File: config.mk
export PLATFORM = ihp-sg13g2
export DESIGN_NAME = w_stage_grf
export DESIGN_NICKNAME = d
export VERILOG_FILES = /design/src/rtl/w_stage_grf.sv
export SDC_FILE = /design/constraint.sdc
export NUM_CORES = 2
export LEC_CHECK = 0
export BUFFER_PORTS_ARGS = -buffer_cell sg13g2_buf_2
export CAP_MARGIN = 20
export CORE_ASPECT_RATIO = 1.25
export CORE_MARGIN = 20
export CORE_UTILIZATION = 65
export CTS_BUF_LIST = sg13g2_buf_8
export CTS_CLUSTER_SIZE = 8
export DETAILED_ROUTE_END_ITERATION = 7
export PLACE_DENSITY_LB_ADDON = 0.25
export RECOVER_POWER = 25
export REMOVE_ABC_BUFFERS = 1
export SLEW_MARGIN = 20
export SYNTH_ARGS = -nofsm -noshare
export SYNTH_HDL_FRONTEND = slang
export SYNTH_SLANG_ARGS = --single-unit
File: constraint.sdc
create_clock -name clk -period 7 [get_ports clk]
set_input_delay 1.4 -clock clk [delete_from_list [all_inputs] [get_ports clk]]
set_output_delay 1.4 -clock clk [all_outputs]
set_load 0.1 [all_outputs]
File: src/rtl/w_stage_grf.sv
// Writeback stage and 32x32 general register file with write-through read ports.
// Optional commit trace compiled in with GRF_TRACE_EN.
module w_stage_grf (
    input  logic        clk,
    input  logic        reset,
    input  logic [31:0] IR_W,
    input  logic [31:0] PC_W,
    input  logic [31:0] PC8_W,
    input  logic [31:0] AO_W,
    input  logic [31:0] DR_W,
    input  logic        COND_W,
    input  logic [4:0]  A1_D,
    input  logic [4:0]  A2_D,
    output logic [31:0] RD1_D,
    output logic [31:0] RD2_D,
    output logic [4:0]  WA_W,
    output logic [31:0] WD_W,
    output logic        WE_W
);

    localparam logic [5:0] OpSpecial = 6'h00;
    localparam logic [5:0] OpJal     = 6'h03;
    localparam logic [5:0] OpLb      = 6'h20;
    localparam logic [5:0] OpLh      = 6'h21;
    localparam logic [5:0] OpLw      = 6'h23;
    localparam logic [5:0] OpLbu     = 6'h24;
    localparam logic [5:0] OpLhu     = 6'h25;

    localparam logic [5:0] FnJalr = 6'h09;
    localparam logic [5:0] FnMovz = 6'h0A;
    localparam logic [5:0] FnMovn = 6'h0B;

    typedef enum logic [1:0] {
        SrcAlu,
        SrcLink,
        SrcMem
    } wd_src_e;

    typedef enum logic [2:0] {
        LdWord,
        LdByte,
        LdByteU,
        LdHalf,
        LdHalfU
    } ld_kind_e;

    logic [5:0]  opcode;
    logic [5:0]  funct;
    logic [4:0]  rt;
    logic [4:0]  rd;
    logic [4:0]  wa;
    wd_src_e     wd_src;
    ld_kind_e    ld_kind;
    logic [7:0]  byte_sel;
    logic [15:0] half_sel;
    logic [31:0] ld_data;
    logic [31:0] wd;

    logic [31:0] regs_q [32];

    assign opcode = IR_W[31:26];
    assign funct  = IR_W[5:0];
    assign rt     = IR_W[20:16];
    assign rd     = IR_W[15:11];

    // Destination and data-source decode
    always_comb begin
        wa      = 5'd0;
        wd_src  = SrcAlu;
        ld_kind = LdWord;
        case (opcode)
            OpSpecial: begin
                case (funct)
                    6'h20, 6'h21, 6'h22, 6'h23, 6'h24, 6'h25, 6'h26, 6'h27,
                    6'h2A, 6'h2B, 6'h00, 6'h02, 6'h03, 6'h04, 6'h06, 6'h07,
                    6'h10, 6'h12: begin
                        wa = rd;
                    end
                    FnJalr: begin
                        wa     = rd;
                        wd_src = SrcLink;
                    end
                    FnMovz, FnMovn: begin
                        wa = COND_W ? rd : 5'd0;
                    end
                    default: wa = 5'd0;
                endcase
            end
            6'h08, 6'h09, 6'h0A, 6'h0B, 6'h0C, 6'h0D, 6'h0E, 6'h0F: begin
                wa = rt;
            end
            OpLw: begin
                wa      = rt;
                wd_src  = SrcMem;
                ld_kind = LdWord;
            end
            OpLb: begin
                wa      = rt;
                wd_src  = SrcMem;
                ld_kind = LdByte;
            end
            OpLbu: begin
                wa      = rt;
                wd_src  = SrcMem;
                ld_kind = LdByteU;
            end
            OpLh: begin
                wa      = rt;
                wd_src  = SrcMem;
                ld_kind = LdHalf;
            end
            OpLhu: begin
                wa      = rt;
                wd_src  = SrcMem;
                ld_kind = LdHalfU;
            end
            OpJal: begin
                wa     = 5'd31;
                wd_src = SrcLink;
            end
            default: wa = 5'd0;
        endcase
    end

    // Little-endian sub-word extraction
    always_comb begin
        case (AO_W[1:0])
            2'd0:    byte_sel = DR_W[7:0];
            2'd1:    byte_sel = DR_W[15:8];
            2'd2:    byte_sel = DR_W[23:16];
            default: byte_sel = DR_W[31:24];
        endcase
        half_sel = AO_W[1] ? DR_W[31:16] : DR_W[15:0];
        case (ld_kind)
            LdByte:  ld_data = {{24{byte_sel[7]}}, byte_sel};
            LdByteU: ld_data = {24'd0, byte_sel};
            LdHalf:  ld_data = {{16{half_sel[15]}}, half_sel};
            LdHalfU: ld_data = {16'd0, half_sel};
            default: ld_data = DR_W;
        endcase
    end

    always_comb begin
        case (wd_src)
            SrcLink: wd = PC8_W;
            SrcMem:  wd = ld_data;
            default: wd = AO_W;
        endcase
    end

    assign WA_W = wa;
    assign WD_W = wd;
    assign WE_W = (wa != 5'd0);

    always_ff @(posedge clk) begin
        if (reset) begin
            for (int i = 0; i < 32; i++) begin
                regs_q[i] <= 32'd0;
            end
        end else if (WE_W) begin
            regs_q[WA_W] <= WD_W;
        end
    end

    // Write-through: a reader of the W-stage target sees the value being committed
    always_comb begin
        if (A1_D == 5'd0) begin
            RD1_D = 32'd0;
        end else if (WE_W && (A1_D == WA_W)) begin
            RD1_D = WD_W;
        end else begin
            RD1_D = regs_q[A1_D];
        end
    end

    always_comb begin
        if (A2_D == 5'd0) begin
            RD2_D = 32'd0;
        end else if (WE_W && (A2_D == WA_W)) begin
            RD2_D = WD_W;
        end else begin
            RD2_D = regs_q[A2_D];
        end
    end

`ifdef GRF_TRACE_EN
    always_ff @(posedge clk) begin
        if (!reset && WE_W) begin
            $display("%d@%h: $%d <= %h", $time, PC_W, WA_W, WD_W);
        end
    end
`endif

    // rs and shamt fields are not needed in writeback; PC_W only feeds the trace
    logic unused_bits;
    assign unused_bits = ^{PC_W, IR_W[25:21], IR_W[10:6]};

endmodule

==> results.txt <==
----------------------------------------------------
[Run status]
  Outcome ... finished with violations
  Failing checks ... max-fanout violations

[Timing]
  Pins over their fanout limit ... 1
  Hold_ws ... around 0.40 ns
  Final setup violating endpoints ... 0
  Final critical path time including I/O delays and setup ... around 6.2 ns
  Worst Clk Skew ... 0 ns
  Final worst-path setup slack ... ~0.78 ns
  Final hold violations ... 0
  Slew Viols, Final ... 0
  Ratio of final minimum period to clock period ... 0.889
  Fmax ... 0.161 GHz
  Worst Tran Pin Value ... roughly 1.4 ns
  Post-Route Setup TNS ... 0 ns
  RSZ-0062 raised after global routing ... false
  Relative max-transition margin ... 0.449

[Yosys]
  Warnings from Yosys ... 1
  Mean instance size in the synthesized netlist ... 22.4 um^2
  Mapped Area ... roughly 0.11 mm^2
  Post-synthesis register bit count ... between 900 and 1000
  Gate count of the mapped netlist ... between 5000 and 6000
  Main synth FF type ... sg13g2_dfrbpq_1
  Count of cell types in the netlist ... 36
  Sequential share of the synthesized area ... 0.429

[Clock tree]
  Clock latency of the later-clocked register in the worst-skew pair ... 0.46 ns
  Maximum number of buffers from clock root to sink ... 4
  CTS Root Cell ... sg13g2_buf_8
  Count of buffers added by post-CTS timing repair for setup ... 0
  Post-cts gate resize count ... 0
  TritonCTS clock tree ... built
  CTS HTree Levels ... 5
  Sink count of the clock tree ... approximately 1000
  CTS buffer count ... 173
  Clock slew seen by the registers of the worst setup and hold paths ... ~0.030 ns
  Hold buffer count at CTS ... 0

[Finish]
  Count of fill cells added during filler insertion ... a little over 7000
  Final-stage net count ... about 6800
  Registers with the most flip-flops ... regs_q: 992 flops
  Count of non-filler cells in the finished layout ... between 6000 and 7000
  Flip-flop and latch area ... between 0.04 and 0.05 mm^2
  Diodes inserted ... 0
  Share of layout cells above drive strength 1 ... 0.0647
  Final Instance Area ... 0.124 mm^2
  Total area of multi-input combinational cells ... between 0.05 and 0.06 mm^2
  Leading cell type in the layout, fill and taps excluded ... sg13g2_mux2_1
  Utilization after layout ... 0.722
  Biggest register ... regs_q
  Commonest cells after routing, fill and taps aside ... 1311 x sg13g2_mux2_1, 1010 x sg13g2_nor2b_1, 992 x sg13g2_dfrbpq_1, 992 x sg13g2_tiehi, 742 x sg13g2_buf_1
  Flip-flop count of the largest register, all copies and words added ... 992
  Layout area overhead ... 9.76%

[Place]
  Total placed instance area ... roughly 0.12 mm^2
  # placed instances ... roughly 6400
  Total of buffers placed on input and output ports ... 232
  Worst slack at placement ... 0.875 ns
  HPWL after detailed placement ... 205000 um
  Final estimated routing congestion in global placement ... around 0.56

[Drt]
  Vias ... 44855
  Routed WL per cell ... 41.0 um
  Number of search-and-repair iterations in the first detailed-routing pass ... 5
  Number of DRC violations after detailed-routing iteration 0 ... between 3000 and 4000
  Total length of routed Metal4 wires ... 14100 um
  Vias per cell ... roughly 6.8
  Length of routed wiring on Metal2 ... between 100000 and 150000 um
  Remaining number of nets flagged by the antenna check after routing ... 0
  Detailed-routed wire length on Metal3 ... between 100000 and 150000 um
  Routed wire length ... around 270000 um
  Number of design rule violations left after detail routing ... 0

[Flow run]
  Number of max-cap violations ... 0

[Worst setup path]
  Endpoint of the worst register-to-register path ... regs_q[31][26]
  R2R depth ... 2
  Required arrival time at the worst endpoint ... around 5.6 ns
  Critical path fanouts, max ... 8
  Worst stage delay on the critical path ... around 1.1 ns
  Cells along the critical path ... buf_1 -> nor2_1 -> nand3_1 -> nor3_1 -> buf_1 -> a21o_1 -> a21oi_1 -> inv_1 -> mux2_1 -> nand4_1 -> buf_2 -> mux2_1 -> buf_2
  Setup slack on the worst flop-to-flop path ... 6.39 ns
  Critical path data arrival time ... about 4.8 ns
  Category of cells accounting for the largest share of critical-path delay ... simple AND/OR/NAND/NOR gates
  Sum of buffers and inverters on the critical path ... 5
  Cell depth of the worst setup path ... 13
  Worst setup SP type ... primary input
  Slowest cell on the critical path ... sg13g2_nand4_1
  Launching point of the worst reg2reg path ... regs_q[31][26]
  Type of element capturing the critical path ... output port
  Worst Path Class, Setup ... primary input to output port
  Worst setup path startpoint ... IR_W[28]
  Capturing instance or port of the critical path ... RD2_D[1]

[Power and ir drop]
  Combinational group share of total power ... 0.094
  Relative contribution of sequential cells to total power ... 0.631
  Net switching fraction of the power ... 0.179
  Largest voltage drop on the vdd net ... 2000 uV
  Leakage power total ... 3720 nW
  Fraction of power consumed by the clock network ... 0.275
  Switching power ... about 2.2 mW
  Pwr/cell area ... 98.9 mW/mm^2
  Tot Pwr ... between 10 and 15 mW
  P_int ... roughly 10 mW

[Floorplanning]
  Top-level port count ... about 280
  Placement Rows ... between 100 and 150
  Initial standard-cell utilization of the core ... 0.658
  Die Wd ... between 400 and 500 um
  Area of the core region ... approximately 0.17 mm^2
  Floorplan die height ... ~510 um
  Num tapcells ... 0
  Die ar. ... 0.209 mm^2

[Global routing]
  Total global routing overflow ... 0
  Number of global-route vias before repair ... ~45000
  Antenna violations before repair ... 0
  Global-route wire length before repair ... 385000 um
  All-layer global routing usage ... 0.163
  Pin count of the biggest net entering global routing ... 17

[Min path]
  Hold WC Path Type ... register to register

----------------------------------------------------
-- Yosys cell counts (37+ instances only) --
cell             number  area, um^2
sg13g2_mux2_1      1311       23800
sg13g2_nor2b_1     1010        9160
sg13g2_dfrbpq_1     992       48600
sg13g2_mux4_1       452       17200
sg13g2_buf_1        326        2370
sg13g2_nand2_1      126         914
sg13g2_buf_2        106         962
sg13g2_a221oi_1      98        1420
sg13g2_a22oi_1       97        1050
sg13g2_buf_4         75        1090
sg13g2_buf_8         73        1720
sg13g2_o21ai_1       65         590
sg13g2_nor2_1        43         312
sg13g2_a21oi_1       42         381
sg13g2_inv_1         42         229
sg13g2_nand3_1       38         345
sg13g2_buf_16        37        1680
-- worst register-to-register path, stage delays in order, from the launching register on --
cell and delay, ns:
sg13g2_dfrbpq_1 0.20, sg13g2_nor2b_1 0.14, sg13g2_mux2_1 0.14
-- per-layer routing --
layer	vias up	part of all wire	global-route usage
Metal2	21486	0.48	0.381
Metal1	21620	-	-
Metal5	-	0.0073	0.00375
Metal4	48	0.052	0.00846
Metal3	1701	0.46	0.268
-- layout make-up --
class                      instances  share of cell area
multi-input combinational       3394               0.454
sequential                       992               0.391
timing repair buffer             984              0.0610
tie                              992              0.0580
clock buffer                     177              0.0336
inverter                          45             0.00206
-- power by group through the flow --
| stage | registers [mW] | clock network [mW] | logic [mW] |
|---|---|---|---|
| 2_1_floorplan | 7.82 | 0 | 0.636 |
| 3_3_place_gp | 7.83 | 0 | 1.11 |
| 3_5_place_dp | 7.83 | 0 | 1.12 |
| 4_1_cts | 7.75 | 3.35 | 1.13 |
| 5_1_grt | 7.75 | 3.56 | 1.21 |
| 6_report | 7.75 | 3.38 | 1.15 |
-- worst min-delay path by stage --
stage,start,endpoint,slack [ns],cells past startpoint
finish,regs_q[15][26],regs_q[15][26],0.40,2
global route,regs_q[8][6],regs_q[8][6],0.41,2
CTS,regs_q[22][16],regs_q[22][16],0.40,2
detailed placement,regs_q[10][18],regs_q[10][18],0.39,2
global placement,regs_q[21][2],regs_q[21][2],0.38,2
floorplan,regs_q[22][16],regs_q[22][16],0.37,2
-- cells by family after synthesis --
family                    after synthesis  synth area share
muxes                                1763             0.362
AOI/OAI and AO/OA                     315            0.0319
buffers and inverters                 662            0.0713
xor gates and xnor gates                9           0.00115
other                                   1         0.0000641
DFF                                   992             0.429
and+or+nand+nor                      1307             0.104
Power figures use the tool's default switching activity.
